Note: the PDK is modified. The flow below ran on ASAP7 with modified .lib files, in which the cells' delays, pin capacitances and power were randomly rescaled. The results are therefore not those of the original ASAP7. The other PDK files (.lef, .gds, wire RC) are unchanged.

$ cat src/rtl/lsu_bus_bridge.sv
`default_nettype none
// ============================================================================
// Module   : lsu_bus_bridge
// Purpose  : Core load/store port to handshaked data bus, with strobes,
//            load extension, stall, fault and load-response timeout.
// Revision : 1.0 - initial release
// ============================================================================
module lsu_bus_bridge #(
  parameter int TIMEOUT = 16,
  parameter int CNT_W   = 5
) (
  input  logic        clk,
  input  logic        reset,
  input  logic        mem_req,
  input  logic        mem_we,
  input  logic [2:0]  funct3,
  input  logic [31:0] addr,
  input  logic [31:0] wdata,
  output logic [31:0] rdata,
  output logic        stall,
  output logic        fault,
  output logic        bus_valid,
  input  logic        bus_ready,
  output logic        bus_we,
  output logic [31:0] bus_addr,
  output logic [3:0]  bus_wstrb,
  output logic [31:0] bus_wdata,
  input  logic        bus_rvalid,
  input  logic [31:0] bus_rdata
);

  typedef enum logic [1:0] {
    S_IDLE = 2'd0,
    S_REQ  = 2'd1,
    S_WAIT = 2'd2,
    S_DONE = 2'd3
  } state_t;

  state_t             r_state, w_next;
  logic [CNT_W-1:0]   r_cnt;
  logic [31:0]        r_addr, r_wdata, r_rdata;
  logic               r_we, r_to_fault;
  logic [2:0]         r_funct3;

  logic        w_illegal, w_misal, w_idle_req, w_bad, w_go;
  logic        w_accept, w_resp, w_timeout;
  logic [7:0]  w_byte;
  logic [15:0] w_half;
  logic [31:0] w_ext, w_bwdata;
  logic [3:0]  w_strb;

  assign w_illegal  = (funct3 == 3'b011) || (funct3[2:1] == 2'b11) || (mem_we && funct3[2]);
  assign w_misal    = ((funct3[1:0] == 2'b01) && addr[0]) ||
                      ((funct3[1:0] == 2'b10) && (addr[1:0] != 2'b00));
  assign w_idle_req = (r_state == S_IDLE) && mem_req;
  assign w_bad      = w_idle_req && (w_illegal || w_misal);
  assign w_go       = w_idle_req && !(w_illegal || w_misal);
  assign w_accept   = (r_state == S_REQ) && bus_ready;
  assign w_resp     = (r_state == S_WAIT) && bus_rvalid;
  // A response in the final counted cycle takes priority over the timeout.
  assign w_timeout  = (r_state == S_WAIT) && !bus_rvalid && (r_cnt == CNT_W'(TIMEOUT - 1));

  always_comb begin
    w_next    = r_state;
    stall     = 1'b0;
    fault     = 1'b0;
    bus_valid = 1'b0;
    case (r_state)
      S_IDLE: begin
        fault = w_bad;
        stall = w_go;
        if (w_go) w_next = S_REQ;
      end
      S_REQ: begin
        stall     = 1'b1;
        bus_valid = 1'b1;
        if (bus_ready) w_next = r_we ? S_DONE : S_WAIT;
      end
      S_WAIT: begin
        stall = 1'b1;
        if (w_resp || w_timeout) w_next = S_DONE;
      end
      S_DONE: begin
        fault  = r_to_fault;
        w_next = S_IDLE;
      end
      default: w_next = S_IDLE;
    endcase
  end

  always_comb begin
    w_strb   = 4'b0000;
    w_bwdata = r_wdata;
    case (r_funct3[1:0])
      2'b00: begin
        w_strb   = 4'b0001 << r_addr[1:0];
        w_bwdata = {4{r_wdata[7:0]}};
      end
      2'b01: begin
        w_strb   = r_addr[1] ? 4'b1100 : 4'b0011;
        w_bwdata = {2{r_wdata[15:0]}};
      end
      default: w_strb = 4'b1111;
    endcase
  end

  always_comb begin
    w_byte = bus_rdata[7:0];
    case (r_addr[1:0])
      2'b01:   w_byte = bus_rdata[15:8];
      2'b10:   w_byte = bus_rdata[23:16];
      2'b11:   w_byte = bus_rdata[31:24];
      default: w_byte = bus_rdata[7:0];
    endcase
    w_half = r_addr[1] ? bus_rdata[31:16] : bus_rdata[15:0];
    case (r_funct3)
      3'b000:  w_ext = {{24{w_byte[7]}}, w_byte};
      3'b100:  w_ext = {24'd0, w_byte};
      3'b001:  w_ext = {{16{w_half[15]}}, w_half};
      3'b101:  w_ext = {16'd0, w_half};
      default: w_ext = bus_rdata;
    endcase
  end

  assign bus_we    = (r_state == S_REQ) && r_we;
  assign bus_wstrb = bus_we ? w_strb : 4'b0000;
  assign bus_addr  = {r_addr[31:2], 2'b00};
  assign bus_wdata = w_bwdata;
  assign rdata     = w_bad ? 32'd0 : r_rdata;

  always_ff @(posedge clk or posedge reset) begin
    if (reset) begin
      r_state    <= S_IDLE;
      r_cnt      <= '0;
      r_addr     <= '0;
      r_wdata    <= '0;
      r_we       <= 1'b0;
      r_funct3   <= '0;
      r_rdata    <= '0;
      r_to_fault <= 1'b0;
    end else begin
      r_state    <= w_next;
      r_to_fault <= w_timeout;
      if (w_go) begin
        r_addr   <= addr;
        r_wdata  <= wdata;
        r_we     <= mem_we;
        r_funct3 <= funct3;
      end
      if (w_accept)
        r_cnt <= '0;
      else if (r_state == S_WAIT)
        r_cnt <= r_cnt + CNT_W'(1);
      if (w_resp)
        r_rdata <= w_ext;
      else if (w_timeout)
        r_rdata <= '0;
    end
  end

endmodule
`default_nettype wire

$ cat config.mk
export PLATFORM = asap7
export DESIGN_NAME = lsu_bus_bridge
export DESIGN_NICKNAME = d
export VERILOG_FILES = /design/src/rtl/lsu_bus_bridge.sv
export SDC_FILE = /design/constraint.sdc
export NUM_CORES = 1
export LEC_CHECK = 0
export ABC_CLOCK_PERIOD_IN_PS = 345
export BC_NLDM_LIB_FILES = /design/modified/asap7sc7p5t_AO_RVT_FF_nldm_211120.lib /design/modified/asap7sc7p5t_INVBUF_RVT_FF_nldm_220122.lib /design/modified/asap7sc7p5t_OA_RVT_FF_nldm_211120.lib /design/modified/asap7sc7p5t_SIMPLE_RVT_FF_nldm_211120.lib /design/modified/asap7sc7p5t_SEQ_RVT_FF_nldm_220123.lib
export BUFFER_PORTS_ARGS = -buffer_cell BUFx2_ASAP7_75t_R
export CORE_UTILIZATION = 33
export CORNER = BC
export DETAILED_ROUTE_END_ITERATION = 7
export PLACE_DENSITY = 0.61
export SLEW_MARGIN = 25
export SYNTH_ARGS = -nofsm -noshare
export SYNTH_HDL_FRONTEND = slang
export SYNTH_SLANG_ARGS = --single-unit
$ cat constraint.sdc
# times in ps, capacitances in fF
create_clock -name clk -period 345 [get_ports clk]
set_input_delay 69 -clock clk [delete_from_list [all_inputs] [get_ports clk]]
set_output_delay 69 -clock clk [all_outputs]
set_load 2 [all_outputs]
$ cat asap7_excerpts/config.mk
# From asap7/config.mk (excerpt)
# The design's config.mk overrides what is set with ?=.
export DONT_USE_CELLS          = *x1p*_ASAP7* *xp*_ASAP7*
export DONT_USE_CELLS          += SDF* ICG*
export PLACE_DENSITY ?= 0.60
export MIN_ROUTING_LAYER       ?= M2
export MIN_CLK_ROUTING_LAYER   ?= M4
export MAX_ROUTING_LAYER       ?= M7
$ cat asap7_excerpts/tech.lef
# From asap7/lef/asap7_tech_1x_201209.lef (excerpt)
LAYER M1
  TYPE ROUTING ;
  DIRECTION VERTICAL ;
  PITCH 0.036 ;
  WIDTH 0.018 ;
END M1
LAYER M2
  TYPE ROUTING ;
  DIRECTION HORIZONTAL ;
  WIDTH 0.018 ;
  PITCH 0.045 0.036 ;
END M2
LAYER M3
  TYPE ROUTING ;
  DIRECTION VERTICAL ;
  PITCH 0.036 ;
  WIDTH 0.018 ;
END M3
LAYER M4
  TYPE ROUTING ;
  DIRECTION HORIZONTAL ;
  PITCH 0.048 ;
  WIDTH 0.024 ;
END M4
LAYER M5
  TYPE ROUTING ;
  DIRECTION VERTICAL ;
  PITCH 0.048 ;
  WIDTH 0.024 ;
END M5
LAYER M6
  TYPE ROUTING ;
  DIRECTION HORIZONTAL ;
  PITCH 0.064 ;
  WIDTH 0.032 ;
END M6
LAYER M7
  TYPE ROUTING ;
  DIRECTION VERTICAL ;
  PITCH 0.064 ;
  WIDTH 0.032 ;
  TYPE ROUTING ;
  DIRECTION VERTICAL ;
END M7
# From asap7/lef/asap7sc7p5t_28_R_1x_220121a.lef (excerpt)
SITE asap7sc7p5t
  CLASS CORE ;
  SIZE 0.054 BY 0.270 ;
END asap7sc7p5t
$ cat asap7_excerpts/setRC.tcl
# From asap7/setRC.tcl (excerpt)
# kohm/um and fF/um, for estimates until the routed wires are extracted.
set_layer_rc -layer M2 -resistance 4.62311E-02 -capacitance 1.84542E-01
set_layer_rc -layer M3 -resistance 3.63251E-02 -capacitance 1.53955E-01
set_layer_rc -layer M4 -resistance 2.03083E-02 -capacitance 1.89434E-01
set_layer_rc -layer M5 -resistance 1.93005E-02 -capacitance 1.71593E-01
set_layer_rc -layer M6 -resistance 1.18619E-02 -capacitance 1.76146E-01
set_layer_rc -layer M7 -resistance 1.25311E-02 -capacitance 1.47030E-01
set_wire_rc -signal -resistance 3.23151E-02 -capacitance 1.73323E-01
set_wire_rc -clock -resistance 5.13971E-02 -capacitance 1.44549E-01
$ cat asap7_excerpts/modified/cells.lib
/* Modified .lib (not the original ASAP7 values) */
/* An excerpt, not the whole library; the values are the modified ones that the flow read. Cells:
   for some kinds of gate, the type with the most total area after synthesis (run 1). It also covers
   part of the worst setup path after synthesis (run 1). Delay tables are given for some arcs of
   that path, cut to the rows and columns near its slews and loads. Further tables are examples,
   with their first few index points only. All files have the units and conditions of the first.
   Everything else is left out. */
/* /design/modified/asap7sc7p5t_AO_RVT_FF_nldm_211120.lib (modified) */
library (asap7sc7p5t_AO_RVT_FF_nldm_211120) {
  delay_model : table_lookup;
  capacitive_load_unit (1,ff);
  leakage_power_unit : "1pW";
  time_unit : "1ps";
  voltage_unit : "1V";
  input_threshold_pct_fall : 50;
  input_threshold_pct_rise : 50;
  nom_voltage : 0.77;
  output_threshold_pct_fall : 50;
  output_threshold_pct_rise : 50;
  slew_lower_threshold_pct_fall : 10;
  slew_lower_threshold_pct_rise : 10;
  slew_upper_threshold_pct_fall : 90;
  slew_upper_threshold_pct_rise : 90;
  lu_table_template (delay_template_7x7_x1) {
    variable_1 : input_net_transition;
    variable_2 : total_output_net_capacitance;
  }
  power_lut_template (power_template_7x7_x1) {
    variable_1 : input_transition_time;
    variable_2 : total_output_net_capacitance;
  }
  cell (AO21x1_ASAP7_75t_R) {
    area : 0.08748;
    leakage_power () {
      value : 87.7562;
    }
    pin (Y) {
      direction : output;
      function : "(A1 * A2) + (B)";
      max_capacitance : 46.08;
      timing () {
        related_pin : "A1";
        timing_sense : positive_unate;
        timing_type : combinational;
        cell_rise (delay_template_7x7_x1) {
          index_1 ("5, 10");
          index_2 ("0.72, 1.44");
          values ( \
            "11.8133, 13.9926", \
            "12.6544, 14.8373" \
          );
        }
      }
      internal_power () {
        related_pin : "B";
        when : "(!A1 * !A2)";
        rise_power (power_template_7x7_x1) {
          index_1 ("5, 10");
          index_2 ("0.72, 1.44, 2.88");
          values ( \
            "0.127054, 0.133031, 0.138215", \
            "0.120954, 0.125872, 0.131237" \
          );
        }
      }
    }
    pin (A1) {
      direction : input;
      capacitance : 0.452606;
      rise_capacitance : 0.452606;
      fall_capacitance : 0.446466;
    }
    pin (A2) {
      direction : input;
      capacitance : 0.462946;
      rise_capacitance : 0.462946;
      fall_capacitance : 0.462821;
    }
    pin (B) {
      direction : input;
      capacitance : 0.463158;
      rise_capacitance : 0.457577;
      fall_capacitance : 0.463158;
    }
  }
}
/* /design/modified/asap7sc7p5t_INVBUF_RVT_FF_nldm_220122.lib (modified) */
library (asap7sc7p5t_INVBUF_RVT_FF_nldm_211120) {
  lu_table_template (delay_template_7x7_x1) {
    variable_1 : input_net_transition;
    variable_2 : total_output_net_capacitance;
  }
  cell (BUFx2_ASAP7_75t_R) {
    area : 0.0729;
    leakage_power () {
      value : 98.2858;
    }
    pin (Y) {
      direction : output;
      function : "A";
      max_capacitance : 92.16;
    }
    pin (A) {
      direction : input;
      capacitance : 0.398159;
      rise_capacitance : 0.398159;
      fall_capacitance : 0.397927;
    }
  }
  cell (BUFx3_ASAP7_75t_R) {
    area : 0.08748;
    pin (Y) {
      direction : output;
      function : "A";
      max_capacitance : 92.16;
      timing () {
        related_pin : "A";
        timing_sense : positive_unate;
        timing_type : combinational;
        cell_rise (delay_template_7x7_x1) {
          index_1 ("10, 20, 40");
          index_2 ("2.88, 5.76, 11.52");
          values ( \
            "23.2008, 27.7331, 36.0653", \
            "27.4672, 32.0192, 40.2838", \
            "33.1717, 37.775, 46.1845" \
          );
        }
      }
    }
    pin (A) {
      direction : input;
      capacitance : 0.478524;
      rise_capacitance : 0.478423;
      fall_capacitance : 0.478524;
    }
  }
  cell (INVx1_ASAP7_75t_R) {
    area : 0.04374;
    leakage_power () {
      value : 37.8348;
    }
    pin (Y) {
      direction : output;
      function : "!A";
      max_capacitance : 46.08;
      timing () {
        related_pin : "A";
        timing_sense : negative_unate;
        timing_type : combinational;
        cell_rise (delay_template_7x7_x1) {
          index_1 ("5, 10, 20");
          index_2 ("0.72, 1.44");
          values ( \
            "6.22915, 8.5977", \
            "8.00181, 10.6146", \
            "10.5105, 13.9811" \
          );
        }
      }
    }
    pin (A) {
      direction : input;
      capacitance : 0.587996;
      rise_capacitance : 0.587963;
      fall_capacitance : 0.587996;
    }
  }
}
/* /design/modified/asap7sc7p5t_OA_RVT_FF_nldm_211120.lib (modified) */
library (asap7sc7p5t_OA_RVT_FF_nldm_211120) {
  lu_table_template (delay_template_7x7_x1) {
    variable_1 : input_net_transition;
    variable_2 : total_output_net_capacitance;
  }
  power_lut_template (power_template_7x7_x1) {
    variable_1 : input_transition_time;
    variable_2 : total_output_net_capacitance;
  }
  cell (OA21x2_ASAP7_75t_R) {
    area : 0.10206;
    leakage_power () {
      value : 121.945;
    }
    pin (Y) {
      direction : output;
      function : "(A1 * B) + (A2 * B)";
      max_capacitance : 92.16;
      timing () {
        related_pin : "A1";
        timing_sense : positive_unate;
        timing_type : combinational;
        cell_rise (delay_template_7x7_x1) {
          index_1 ("5, 10");
          index_2 ("1.44, 2.88");
          values ( \
            "20.3563, 23.65", \
            "22.2584, 25.5528" \
          );
        }
      }
      internal_power () {
        related_pin : "B";
        when : "(!A1 * A2)";
        rise_power (power_template_7x7_x1) {
          index_1 ("5, 10, 20");
          index_2 ("1.44, 2.88");
          values ( \
            "0.362604, 0.379384", \
            "0.352751, 0.368418", \
            "0.344808, 0.356019" \
          );
        }
      }
    }
    pin (A1) {
      direction : input;
      capacitance : 0.500869;
      rise_capacitance : 0.494197;
      fall_capacitance : 0.500869;
    }
    pin (A2) {
      direction : input;
      capacitance : 0.525277;
      rise_capacitance : 0.525277;
      fall_capacitance : 0.525221;
    }
    pin (B) {
      direction : input;
      capacitance : 0.51542;
      rise_capacitance : 0.51542;
      fall_capacitance : 0.509694;
    }
  }
}
/* /design/modified/asap7sc7p5t_SIMPLE_RVT_FF_nldm_211120.lib (modified) */
library (asap7sc7p5t_SIMPLE_RVT_FF_nldm_250407) {
  lu_table_template (delay_template_7x7) {
    variable_1 : input_net_transition;
    variable_2 : total_output_net_capacitance;
  }
  cell (AND2x2_ASAP7_75t_R) {
    area : 0.08748;
    cell_leakage_power : 77.6811;
    leakage_power () {
      value : 77.6811;
    }
    pin (Y) {
      direction : output;
      function : "(A * B)";
      max_capacitance : 92.16;
    }
    pin (A) {
      direction : input;
      capacitance : 0.486353;
      rise_capacitance : 0.486353;
      fall_capacitance : 0.476643;
    }
    pin (B) {
      direction : input;
      capacitance : 0.496229;
      rise_capacitance : 0.49548;
      fall_capacitance : 0.496229;
    }
  }
  cell (AND3x1_ASAP7_75t_R) {
    area : 0.08748;
    pin (Y) {
      direction : output;
      function : "(A * B * C)";
      max_capacitance : 46.08;
      timing () {
        related_pin : "A";
        timing_sense : positive_unate;
        timing_type : combinational;
        cell_rise (delay_template_7x7) {
          index_1 ("20, 40");
          index_2 ("2.88, 5.76");
          values ( \
            "33.905, 43.9874", \
            "38.3833, 48.6698" \
          );
        }
      }
    }
    pin (A) {
      direction : input;
      capacitance : 0.561857;
      rise_capacitance : 0.561083;
      fall_capacitance : 0.561857;
    }
    pin (B) {
      direction : input;
      capacitance : 0.526704;
      rise_capacitance : 0.526704;
      fall_capacitance : 0.517097;
    }
    pin (C) {
      direction : input;
      capacitance : 0.555059;
      rise_capacitance : 0.555059;
      fall_capacitance : 0.544791;
    }
  }
  cell (NAND2x1_ASAP7_75t_R) {
    area : 0.08748;
    cell_leakage_power : 59.8787;
    leakage_power () {
      value : 59.8787;
    }
    pin (Y) {
      direction : output;
      function : "(!A) + (!B)";
      max_capacitance : 46.08;
      timing () {
        related_pin : "A";
        timing_sense : negative_unate;
        timing_type : combinational;
        cell_rise (delay_template_7x7) {
          index_1 ("5, 10");
          index_2 ("0.72, 1.44, 2.88");
          values ( \
            "6.7468, 8.48876, 11.8749", \
            "8.17276, 9.92513, 13.3343" \
          );
        }
      }
    }
    pin (A) {
      direction : input;
      capacitance : 1.11135;
      rise_capacitance : 1.11135;
      fall_capacitance : 1.07667;
    }
    pin (B) {
      direction : input;
      capacitance : 1.11297;
      rise_capacitance : 1.11131;
      fall_capacitance : 1.11297;
    }
  }
  cell (NOR2x1_ASAP7_75t_R) {
    area : 0.08748;
    cell_leakage_power : 48.6253;
    leakage_power () {
      value : 48.6253;
    }
    pin (Y) {
      direction : output;
      function : "(!A * !B)";
      max_capacitance : 46.08;
      timing () {
        related_pin : "B";
        timing_sense : negative_unate;
        timing_type : combinational;
        cell_fall (delay_template_7x7) {
          index_1 ("20, 40");
          index_2 ("0.72, 1.44, 2.88, 5.76");
          values ( \
            "13.3035, 17.254, 23.5716, 33.9921", \
            "16.7855, 21.9205, 30.2112, 43.1167" \
          );
        }
      }
    }
    pin (A) {
      direction : input;
      capacitance : 0.904235;
      rise_capacitance : 0.873783;
      fall_capacitance : 0.904235;
    }
    pin (B) {
      direction : input;
      capacitance : 0.916478;
      rise_capacitance : 0.916478;
      fall_capacitance : 0.914851;
    }
  }
  cell (OR3x1_ASAP7_75t_R) {
    area : 0.08748;
    cell_leakage_power : 54.605;
    leakage_power () {
      value : 54.605;
    }
    pin (Y) {
      direction : output;
      function : "(A) + (B) + (C)";
      max_capacitance : 46.08;
      timing () {
        related_pin : "A";
        timing_sense : positive_unate;
        timing_type : combinational;
        cell_rise (delay_template_7x7) {
          index_1 ("5, 10");
          index_2 ("0.72, 1.44");
          values ( \
            "10.1852, 12.3074", \
            "11.62, 13.7449" \
          );
        }
      }
    }
    pin (A) {
      direction : input;
      capacitance : 0.562178;
      rise_capacitance : 0.562178;
      fall_capacitance : 0.561122;
    }
    pin (B) {
      direction : input;
      capacitance : 0.527341;
      rise_capacitance : 0.517256;
      fall_capacitance : 0.527341;
    }
    pin (C) {
      direction : input;
      capacitance : 0.55579;
      rise_capacitance : 0.54452;
      fall_capacitance : 0.55579;
    }
  }
  cell (TIEHIx1_ASAP7_75t_R) {
    area : 0.04374;
    cell_leakage_power : 1.02052;
    leakage_power () {
      value : 1.02052;
    }
    pin (H) {
      direction : output;
      function : "1";
    }
  }
}
/* /design/modified/asap7sc7p5t_SEQ_RVT_FF_nldm_220123.lib (modified) */
library (asap7sc7p5t_SEQ_RVT_FF_nldm_220123) {
  lu_table_template (delay_template_7x7) {
    variable_1 : input_net_transition;
    variable_2 : total_output_net_capacitance;
  }
  power_lut_template (passive_power_template_7x1) {
    variable_1 : input_transition_time;
  }
  cell (DFFASRHQNx1_ASAP7_75t_R) {
    area : 0.37908;
    leakage_power () {
      value : 226.898;
    }
    pin (QN) {
      direction : output;
      function : "IQN";
      max_capacitance : 46.08;
      timing () {
        related_pin : "CLK";
        timing_sense : non_unate;
        timing_type : rising_edge;
        cell_rise (delay_template_7x7) {
          index_1 ("5, 10");
          index_2 ("0.72, 1.44, 2.88");
          values ( \
            "52.4603, 57.4756, 65.7537", \
            "54.6118, 59.6414, 67.9234" \
          );
        }
      }
    }
    pin (CLK) {
      direction : input;
      capacitance : 0.342143;
      rise_capacitance : 0.342143;
      fall_capacitance : 0.342011;
      internal_power () {
        when : "(!D * !RESETN * !SETN * !QN)";
        rise_power (passive_power_template_7x1) {
          index_1 ("5, 10, 20");
          values ( \
            "0.41478, 0.408778, 0.402965" \
          );
        }
      }
    }
    pin (D) {
      direction : input;
      capacitance : 0.423932;
      rise_capacitance : 0.423932;
      fall_capacitance : 0.421947;
    }
    pin (RESETN) {
      direction : input;
      capacitance : 0.545978;
      rise_capacitance : 0.545978;
      fall_capacitance : 0.544206;
    }
    pin (SETN) {
      direction : input;
      capacitance : 0.791833;
      rise_capacitance : 0.790235;
      fall_capacitance : 0.791833;
    }
    ff (IQN,IQNN) {
      clear : "!SETN";
      clocked_on : "CLK";
      next_state : "!D";
      preset : "!RESETN";
    }
  }
}
Results with the modified .lib:
# Cells and area after synthesis (run 1), for the excerpt's cell types
[synth_cells_by_type] cell_type="DFFASRHQNx1" n=108 area_um2=40.941
[synth_cells_by_type] cell_type="OA21x2" n=94 area_um2=9.594
[synth_cells_by_type] cell_type="AO21x1" n=86 area_um2=7.523
[synth_cells_by_type] cell_type="BUFx2" n=84 area_um2=6.124
[synth_cells_by_type] cell_type="NAND2x1" n=50 area_um2=4.374
[synth_cells_by_type] cell_type="INVx1" n=91 area_um2=3.980
[synth_cells_by_type] cell_type="NOR2x1" n=34 area_um2=2.974
[synth_cells_by_type] cell_type="BUFx3" n=17 area_um2=1.487
[synth_cells_by_type] cell_type="AND2x2" n=11 area_um2=0.962
[synth_cells_by_type] cell_type="AND3x1" n=7 area_um2=0.612
[synth_cells_by_type] cell_type="OR3x1" n=6 area_um2=0.525
[synth_cells_by_type] cell_type="TIEHIx1" n=1 area_um2=0.044
[synth_cells_by_type] cell_type="other types (21)" n=126 area_um2=16.242
[synth_cells_by_type] cell_type="total" n=715 area_um2=95.382

# Slew, load and delay along the worst setup path after synthesis (run 1)
# No wires, ideal clock.
[synth_launch] path_type="flip-flop to output port" launch_clock_arrival_ps=0.0
[synth_arcs] cell_type="DFFASRHQNx1" arc="CLK -> QN" edge_in_out="rise -> rise" in_slew_ps=0.0 fanout=2 load_cap_fF=0.97 arc_delay_ps=52.0
[synth_arcs] cell_type="BUFx3" arc="A -> Y" edge_in_out="rise -> rise" in_slew_ps=21.5 fanout=10 load_cap_fF=8.10 arc_delay_ps=35.8
[synth_arcs] cell_type="AND3x1" arc="A -> Y" edge_in_out="rise -> rise" in_slew_ps=30.6 fanout=6 load_cap_fF=3.26 arc_delay_ps=37.6
[synth_arcs] cell_type="AND3x1" arc="C -> Y" edge_in_out="rise -> rise" in_slew_ps=30.2 fanout=1 load_cap_fF=0.48 arc_delay_ps=23.9
[synth_arcs] cell_type="BUFx3" arc="A -> Y" edge_in_out="rise -> rise" in_slew_ps=10.2 fanout=6 load_cap_fF=4.73 arc_delay_ps=26.2
[synth_arcs] cell_type="BUFx3" arc="A -> Y" edge_in_out="rise -> rise" in_slew_ps=19.9 fanout=10 load_cap_fF=8.71 arc_delay_ps=36.2
[synth_arcs] cell_type="NOR2x1" arc="B -> Y" edge_in_out="rise -> fall" in_slew_ps=32.3 fanout=1 load_cap_fF=2.00 arc_delay_ps=23.1
[synth_capture] arrival_ps=234.8 required_time_ps=276.0 slack_ps=41.2

Results with the modified .lib:
==> key figures, run 1 <==
Pwr
  • PnR Total Power: 3650 uW
  • Sw frac: 28.7%
  • Clk pwr share: about 7.1%
  • Power Density: 30600 nW/um^2
  • NetSw: about 1000 uW
  • Comb power frac: between 60 and 70%
  • Sequential Power Share: 30.9%
  • Int Power: about 2600 uW
  • Lkg Pwr: approximately 0.064 uW
  • Max IR drop VDD: around 5400 uV

Logic synthesis
  • Synthesized area per cell: between 0.1 and 0.15 sq um
  • Netlist cell types: 33
  • Top_reg_cell synth: DFFASRHQNx1
  • Asr flop ratio synth: 100%
  • Compound-Gate Fraction of Synth Area: a little under a third
  • Gate Count Post-Synth: 715
  • Simple-Gate Fraction of Synth Area: between 10 and 15%
  • Largest family of logic cells by synthesized area: compound AO/OA/AOI/OAI gates
  • Mapped cell area: 95.4 sq um
  • XOR/XNOR Fraction of Synth Area: 0%
  • Register area share after synthesis: a little over two fifths
  • Synth warn: 1
  • #FFs+latches synth: around 110
  • Adder-cell share of the synthesized area: 0%

STA
  • Final clock skew: approximately 4.8 ps
  • Worst-margin pin slew: ~170 ps
  • Hold_ws: between 6 and 7 ps
  • Slew Limit Fails: 0
  • Minimum clock period after layout: around 360 ps
  • Max_slew headroom: 47.6%
  • Fin. Hold Viols: 0
  • # setup viols final: 42
  • Period utilisation layout: 103%
  • RSZ-0062 raised after global routing: yes
  • Worst Slack Setup Final: -10.7 ps
  • Fmax: ~2800 MHz

Setup path
  • CP max-delay cell: DFFASRHQNx1
  • Crit. End Element: output port
  • Cells on worst reg2reg path: 9
  • Most used cell, CP: BUFx6f
  • Kind of critical path: flip-flop to output port
  • WP data required: roughly 280 ps
  • Stages on the worst setup path: 6
  • Worst flop-to-flop path endpoint: r_rdata[29]
  • CP delay by family, top: buffers and inverters
  • Arrival time worst endpoint: 287 ps
  • Crit path buf inv count: 4
  • RR Startpoint: r_funct3[0]
  • Critical Path Fanout Max: 5
  • Cells along the critical path: BUFx3 -> BUFx6f -> BUFx12f -> AO21x1 -> AOI21x1 -> BUFx6f
  • R2R setup slack: around 40 ps
  • Critical Path Max Stage Delay: between 80 and 90 ps
  • Crit start category: flip-flop

Flow run
  • Max_cap viols: 0

Worst hold path
  • Worst hold start: addr[19]
  • Worst Hold Class: input pin to flip-flop
  • Hold endpoint: r_addr[19]
  • Depth of the worst hold-timing path: 2

Cells and area
  • Finished Cell Area: between 100 and 150 sq um
  • Fraction of layout cells with a size suffix above 1: roughly 42%
  • Storage cell area: 40.9 sq um
  • Layout Nets: 1071
  • Area grow syn2layout: 25.2%
  • Post-route insts no fill: between 1000 and 1500
  • Area of the multi-input gates: 40.8 sq um
  • Filler Cells Inserted: 1488
  • # diodes: 0

Clocking
  • CTS tree: built
  • Htree depth: 3
  • Reg clk slew, reported paths: about 34 ps
  • Max Root-Sink Buffers: 2
  • Skew-Pair Late Insertion Delay: roughly 76 ps
  • Num CTS Buffers: 9
  • Clock net sink count: 108
  • Cts-stage hold buffer count: 0
  • CTS root buf: BUFx4

Place
  • Dpl hpwl: around 1.8 mm
  • DP Area: 110 sq um
  • Pre-CTS setup slack: about 9.4 ps
  • Placed Cells: around 1100
  • PortBufs: 206
  • RD Place Congestion: between 0.5 and 0.6

Global route
  • Number of global-route vias before repair: 6690
  • GRT Util Overall: under 10%
  • Largest net degree at the start of global routing: 79
  • First-pass GRT wire length: between 3 and 4 mm
  • Grt ovf: 0

Outcome
  • Status: finished with violations
  • Failing checks: setup timing

Detailed routing
  • Post-Route WL: 2.48 mm
  • Detail Route Antenna Nets: 0
  • Initial drt markers: 168
  • Routed via count: 7316
  • Routed wire length per instance: 2.26 um
  • Avg Vias per Cell: 6.68
  • DRT Pass-1 Iters: 4
  • Post-route DRC: 0

Floorplan
  • Rows: 62
  • Chip Width: 19.0 um
  • Ports: about 210
  • Area of the core region: 284 sq um
  • Die H: about 19 um
  • Die ar.: roughly 360 sq um
  • Starting Density: 33.6%
## cells by family after synthesis
kind of cell    Yosys count
flops                   108
buf+inv                 212
other cells               2
compound gates          276
simple gates            117
## state kept, by name, indices dropped and copies added, names as in the netlist
register    cells
r_to_fault      1
r_addr         32
r_wdata        32
r_cnt           5
r_rdata        32
r_funct3        3
r_state         2
r_we            1
## per-layer routing
| layer | vias up | track usage [%] | wire (um) |
|---|---|---|---|
| M7 | - | 0 | 0 |
| M6 | 0 | 0 | 0 |
| M5 | 4 | 3.03 | 124 |
| M4 | 104 | 3.51 | 301 |
| M3 | 494 | 14.6 | 1110 |
| M2 | 3979 | 18.0 | 938 |
| M1 | 2735 | - | - |
## worst max path at each step
stage,slack [ps],end,startpoint
floorplan,41,rdata[22],r_state[1]
global placement,13,r_funct3[0],mem_req
detailed placement,9,r_wdata[19],mem_req
CTS,-15,rdata[0],r_state[1]
global route,-23,bus_wstrb[0],r_funct3[1]
finish,-11,bus_wstrb[3],r_funct3[0]
## layout make-up
| type | instances | share of cell area [%] |
|---|---|---|
| inverter | 92 | 3.45 |
| tap | 124 | 3.03 |
| multi-input combinational | 393 | 34.1 |
| tie | 110 | 4.03 |
| timing repair buffer | 252 | 19.5 |
| clock buffer | 10 | 0.964 |
| sequential | 108 | 34.3 |
| clock inverter | 6 | 0.622 |
## worst reg2reg max path, stage by stage, from the launching register on
cell and delay (ps):
DFFASRHQNx1 83, BUFx3 38, BUFx6f 23, BUFx12f 21
BUFx3 22, INVx1 16, OA21x2 25, AO21x2 23
AO22x1 21, AO32x1 17
## stage by stage
stage          setup TNS [ps]  util [%]
6_report                 -293      42.1
5_1_grt                  -978      42.1
4_1_cts                  -494      40.8
3_3_place_gp                0      38.9
3_5_place_dp                0      38.9
2_1_floorplan               0         -
## synthesized netlist by cell type, drive strengths merged (2+ instances only)
| library cell | count | area (sq um) |
|---|---|---|
| OR3 | 7 | 0.627 |
| AND2 | 12 | 1.11 |
| BUF | 120 | 10.3 |
| AOI21 | 11 | 1.28 |
| OAI21 | 5 | 0.583 |
| NOR2 | 35 | 3.12 |
| AO22 | 29 | 3.81 |
| AND3 | 7 | 0.612 |
| OA211 | 14 | 1.63 |
| OA21 | 94 | 9.59 |
| DFFASRHQN | 108 | 40.9 |
| AO32 | 24 | 2.80 |
| NAND2 | 50 | 4.37 |
| AOI221 | 8 | 1.63 |
| OR2 | 3 | 0.262 |
| INV | 92 | 4.07 |
| AO21 | 87 | 7.63 |
| AOI22 | 2 | 0.292 |
## what timing repair did
item | CTS | global route
setup endpoints to repair | 62 | 62
cloned | 1 | 5
endpoints found under the hold margin | 0 | 0
resized for setup | 83 | 64
pin swaps | 3 | 10
setup buffers | 6 | 15
## power groups by stage
stage / Sequential (uW) / Clock, uW / Combinational [uW]
after CTS: 1130 / 266 / 2060
after detailed placement: 1150 / 0 / 1860
after global routing: 1140 / 277 / 2350
after floorplan: 1120 / 0 / 1690
after global placement: 1150 / 0 / 1860
final: 1130 / 261 / 2260
## placed cells by master (no fill, tap or decap), types with 2 or more instances in the layout
cell         Yosys  routed
AND2x2          11       9
OR2x2            3       3
INVx4            1       4
BUFx12f          0       6
NAND2x1         50      48
TIEHIx1          1     108
DFFASRHQNx1    108     108
NAND2x2          0       2
BUFx2           84     160
NOR2x1          34      27
AO22x1          29      29
OAI21x1          5       5
OA21x2          94      94
AOI22x1          2       2
BUFx4            0       9
AO21x1          86      86
OR3x1            6       6
TIELOx1          1       2
INVx2            0       5
AO32x1          24      24
AND3x1           7       5
OA211x2         14      14
AOI221x1         8       8
BUFx3           17      42
AND2x4           1       3
NOR2x2           1       8
BUFx6f          16      43
AOI21x1         11      11
INVx1           91      87
Note: power is estimated with default switching activity, not from simulation.
==> inputs of run 2 (changes only) <==
Settings changed: SETUP_SLACK_MARGIN set to 20.0.
Results with the modified .lib:
==> run 2 against run 1 <==
The run still ends with setup timing unresolved. Utilization grew 0.34 points. Largest power group unchanged. Critical path depth up 1. Flip-flop and latch count is the same. Worst setup slack improved by 2.7 ps. Combinational power barely moved.
==> key figures, run 2 (synthesis gave the netlist of run 1 again) <==
STA
  • Fmax: 2830 MHz
  • Max_slew headroom: between 40% and 50%
  • RSZ-0062 raised after global routing: yes
  • # setup viols final: 45
  • Fin. Hold Viols: 0
  • Period utilisation layout: 102%
  • Slew Limit Fails: 0
  • Minimum clock period after layout: ~350 ps
  • Final clock skew: a little over 4 ps
  • Worst-margin pin slew: roughly 170 ps
  • Worst Slack Setup Final: -8.04 ps
  • Fin Setup TNS: -219 ps

Cells and area
  • Area of the multi-input gates: around 41 sq um
  • # diodes: 0
  • Commonest non-fill, non-tap cell in the layout: BUFx2
  • Fraction of layout cells with a size suffix above 1: around 43%
  • Most frequent cells in the layout: BUFx2 (153), DFFASRHQNx1 (108), TIEHIx1 (108)
  • Post-route insts no fill: 1093
  • Final core utilization: a little over two fifths
  • Storage cell area: roughly 41 sq um
  • Biggest regs: r_addr x32, r_rdata x32, r_wdata x32
  • Filler Cells Inserted: around 1500
  • Area grow syn2layout: 26.3%
  • Layout Nets: approximately 1100

Clocking
  • CTS root buf: BUFx4
  • Reg clk slew, reported paths: 34 ps
  • Max Root-Sink Buffers: 2
  • Skew-Pair Late Insertion Delay: around 76 ps
  • Num CTS Buffers: 9
  • Clock net sink count: around 110
  • CTS tree: built
  • Htree depth: 3

Detailed routing
  • Avg Vias per Cell: 6.71
  • Routed wire length on M4: about 280 um
  • Post-route DRC: 0
  • Initial drt markers: around 160
  • Detail Route Antenna Nets: 0
  • Routed wire length per instance: ~2.3 um
  • Routed via count: ~7300
  • WL M2: just under 1 mm
  • M3 wirelength from detailed routing: between 1 and 1.5 mm
  • DRT Pass-1 Iters: 4
  • Post-Route WL: about 2.5 mm

Global route
  • First-pass GRT wire length: around 3.7 mm
  • Number of global-route vias before repair: 6706
  • Grt ovf: 0
  • Largest net degree at the start of global routing: 79
  • GRT Util Overall: between 7 and 8%

Outcome
  • Failing checks: setup timing
  • Status: finished with violations

Setup path
  • Crit start category: flip-flop
  • Arrival time worst endpoint: between 200 and 300 ps
  • R2R setup slack: 34 ps
  • Crit. End Element: output port
  • Worst flop-to-flop path endpoint: r_rdata[29]
  • WP data required: ~280 ps
  • Kind of critical path: flip-flop to output port
  • RR Startpoint: r_funct3[0]
  • Critical Path Fanout Max: 3
  • Cells on worst reg2reg path: 9

Floorplan
  • Starting Density: between 30% and 40%
  • Chip Width: between 15 and 20 um
  • Ports: roughly 210
  • Area of the core region: 284 sq um
  • Rows: 62
  • Die ar.: about 360 sq um
  • Die H: ~19 um

Worst hold path
  • Worst hold start: addr[19]
  • Hold endpoint: r_addr[19]
  • Depth of the worst hold-timing path: 2
  • Worst Hold Class: input pin to flip-flop

Pwr
  • PnR Total Power: between 3000 and 4000 uW
  • Power Density: between 30000 and 40000 nW/um^2
  • Lkg Pwr: roughly 0.065 uW
  • Max IR drop VDD: 5510 uV

Place
  • PortBufs: 206
  • Placed Cells: around 1100
  • Dpl hpwl: about 1.8 mm
  • RD Place Congestion: about 0.55

Flow run
  • Max_cap viols: 0
## run 2: timing repair
item,in CTS,in global routing
gates cloned,2,2
hold buffers,0,0
resized for setup,117,55
setup buffers,9,12
pin swaps,8,7
endpoints found under the setup margin,63,64
## run 2: critical path: stages, from the launching register on
cell and delay (ps):
DFFASRHQNx1 65, BUFx3 29, BUFx6f 23, INVx4 7, OR3x2 17, INVx3 8
OA211x2 36, BUFx6f 22
## run 2: how the worst max path moves through the flow
stage	slack (ps)	depth (start not counted)	from	end
final	-8	7	r_state[1]	bus_wstrb[1]
after global routing	-20	7	r_state[1]	bus_wstrb[1]
after CTS	-15	5	r_state[1]	rdata[0]
after detailed placement	9	7	mem_req	r_wdata[19]
after global placement	13	7	mem_req	r_funct3[0]
after floorplan	41	6	r_state[1]	rdata[22]
## run 2: power by group
group | switching (uW) | internal (uW)
Combinational | 776 | 1510
Sequential | 144 | 988
Clock | 136 | 125
Total | 1060 | 2630
## run 2: through the flow
step / worst slack (ps) / cell area [sq um] / hold WS, ps
after floorplan: 41.2 / 100 / 49.9
after global placement: 12.8 / 110 / 51.9
after detailed placement: 9.40 / 110 / 52.4
after CTS: -15.0 / 117 / 2.50
after global routing: -19.8 / 120 / 0.269
final: -8.04 / 120 / 5.80
## run 2: layout make-up
type                    instances  area share [%]
clock buffers                  10           0.956
clock inverters                 6           0.617
tie cells                     110            4.00
multi-input cells             393            34.2
well taps                     124            3.00
repair buffers                250            19.7
inverters                      92            3.49
flip-flops and latches        108            34.0
## run 2: layer usage
layer / vias to the layer above / track usage (%)
M5: 4 / 3.08
M3: 452 / 14.6
M1: 2731 / -
M4: 107 / 3.61
M2: 4043 / 18.3
M7: - / 0
M6: 0 / 0
==> inputs of run 3 (changes only) <==
Settings changed: ABC_CLOCK_PERIOD_IN_PS 345 to 440, HOLD_SLACK_MARGIN set to 10.0.
Clock period 345 ps to 440 ps, I/O delays scaled along.
Results with the modified .lib:
==> run 3 against run 2 <==
The flow now finishes without violations. Flip-flop and latch count stayed put. Combinational power down 36%. Total power down 31%. Clock power down 27%.
==> key figures, run 3 (synthesis gave the netlist of run 1 again) <==
Cells and area
  • Area grow syn2layout: 17.6%
  • Final core utilization: about two fifths
  • Most frequent cells in the layout: BUFx2 (206), DFFASRHQNx1 (108), TIEHIx1 (108)
  • Biggest regs: r_addr x32, r_rdata x32, r_wdata x32
  • Commonest non-fill, non-tap cell in the layout: BUFx2
  • Layout Nets: 1042
  • # diodes: 0
  • Fraction of layout cells with a size suffix above 1: approximately 40%

STA
  • Worst Slack Setup Final: about 34 ps
  • Max_slew headroom: roughly 47%
  • Slew Limit Fails: 0
  • Fmax: 2460 MHz
  • Minimum clock period after layout: slightly above 400 ps
  • Fin Setup TNS: 0 ps
  • Fin. Hold Viols: 0
  • RSZ-0062 raised after global routing: no
  • # setup viols final: 0
  • Final clock skew: about 4.3 ps
  • Worst-margin pin slew: around 170 ps
  • Period utilisation layout: between 90% and 100%

Floorplan
  • Rows: 62
  • Die H: between 15 and 20 um
  • Ports: around 210
  • Starting Density: roughly 34%
  • Area of the core region: between 200 and 300 sq um
  • Chip Width: 19.0 um
  • Die ar.: ~360 sq um

Setup path
  • Cells along the critical path: INVx1 -> BUFx3 -> OA21x2 -> BUFx2
  • Crit start category: flip-flop
  • Crit. End Element: output port
  • CP delay by family, top: flip-flops
  • Critical Path Fanout Max: 24
  • Arrival time worst endpoint: roughly 320 ps
  • WP data required: 352 ps
  • Crit path buf inv count: 3
  • Critical Path Max Stage Delay: 98 ps
  • CP max-delay cell: DFFASRHQNx1
  • Kind of critical path: flip-flop to output port

Pwr
  • Lkg Pwr: around 0.054 uW
  • Max IR drop VDD: between 4000 and 5000 uV
  • Power Density: 22600 nW/um^2

Detailed routing
  • Avg Vias per Cell: around 6.6
  • Post-Route WL: 2.37 mm
  • Routed wire length per instance: between 2 and 2.5 um
  • Initial drt markers: between 100 and 150
  • Post-route DRC: 0
  • Routed via count: about 7000
  • DRT Pass-1 Iters: 4
  • Detail Route Antenna Nets: 0

Place
  • RD Place Congestion: 0.563
  • Pre-CTS setup slack: approximately 64 ps
  • Dpl hpwl: between 1.5 and 2 mm
  • PortBufs: 206

Clocking
  • Clock net sink count: around 110
  • Skew-Pair Late Insertion Delay: between 70 and 80 ps
  • Num CTS Buffers: 9
  • Reg clk slew, reported paths: 32 ps
  • Max Root-Sink Buffers: 2
  • CTS root buf: BUFx4
  • Cts-stage hold buffer count: 0
  • Htree depth: 3
  • CTS tree: built

Global route
  • M3 track demand over resource: 14.5%
  • GRT Util Overall: around 7.8%
  • Number of global-route vias before repair: about 6600
  • M2 Usage GRT: 17.3%
  • Grt ovf: 0
  • Largest net degree at the start of global routing: a little over 60
  • Global routing usage on M4: under 10%
  • First-pass GRT wire length: approximately 3.6 mm
  • Gr busiest metal: M2

Flow run
  • Max_cap viols: 0

Worst hold path
  • Worst Hold Class: input pin to async pin

Outcome
  • Status: complete, no violations
run 3: cell types whose count changed in the layout (fill, tap and decap cells not counted), sizes merged:
cell,change
INV,+1
BUF,-28
run 3: through the flow:
step	total power [uW]	std cells	area [sq um]	hold WS, ps
detailed placement	2360	1047	110	53.0
global placement	2350	1047	110	51.6
finish	2530	1066	112	17.9
floorplan	2200	823	100	49.9
global route	2630	1066	112	12.8
CTS	2550	1066	112	16.4
run 3: area by class of cell:
| class | count | area (sq um) |
|---|---|---|
| clock inverters | 7 | 0.889 |
| well taps | 124 | 3.62 |
| inverters | 92 | 4.10 |
| clock buffers | 9 | 0.919 |
| multi-input cells | 393 | 40.1 |
| repair buffers | 223 | 16.8 |
| fillers | 1516 | 172 |
| tie cells | 110 | 4.81 |
| flip-flops and latches | 108 | 40.9 |
run 3: worst paths after layout:
kind / startpoint / endpoint / slack [ps] / cells after the start
min in group clk: addr[20] / r_addr[20] / 24 / 2
max in group asynchronous: reset / r_wdata[13] / 324 / 3
worst min-delay path: reset / r_rdata[29] / 18 / 2
worst max-delay path: r_funct3[1] / bus_wstrb[2] / 34 / 4
worst min register to register: r_cnt[4] / r_cnt[4] / 52 / 1
worst max register to register: r_funct3[0] / r_rdata[24] / 137 / 7
run 3: metal layers:
metal	wire length (um)	vias up
M7	0	-
M3	1050	405
M2	905	3832
M4	281	110
M5	132	4
M1	-	2677
M6	0	0
run 3: repair_timing:
action	CTS	global route
hold endpoints to repair	0	0
resized for setup	2	1
setup buffers	3	0
endpoints found under the setup margin	39	1
run 3: worst reg2reg max path, stage by stage (launching register included):
cell and delay, ps:
DFFASRHQNx1 79, BUFx3 37, BUFx3 33, OA211x2 44
OA211x2 36, AO21x2 27, AO22x1 25, AO32x1 21
run 3: power by group:
| group | internal (uW) | switching (uW) | leakage (uW) |
|---|---|---|---|
| sequential | 775 | 109 | 0.0153 |
| combinational | 899 | 559 | 0.0375 |
| clock | 80.0 | 109 | 0.00138 |
| total | 1750 | 777 | 0.0542 |
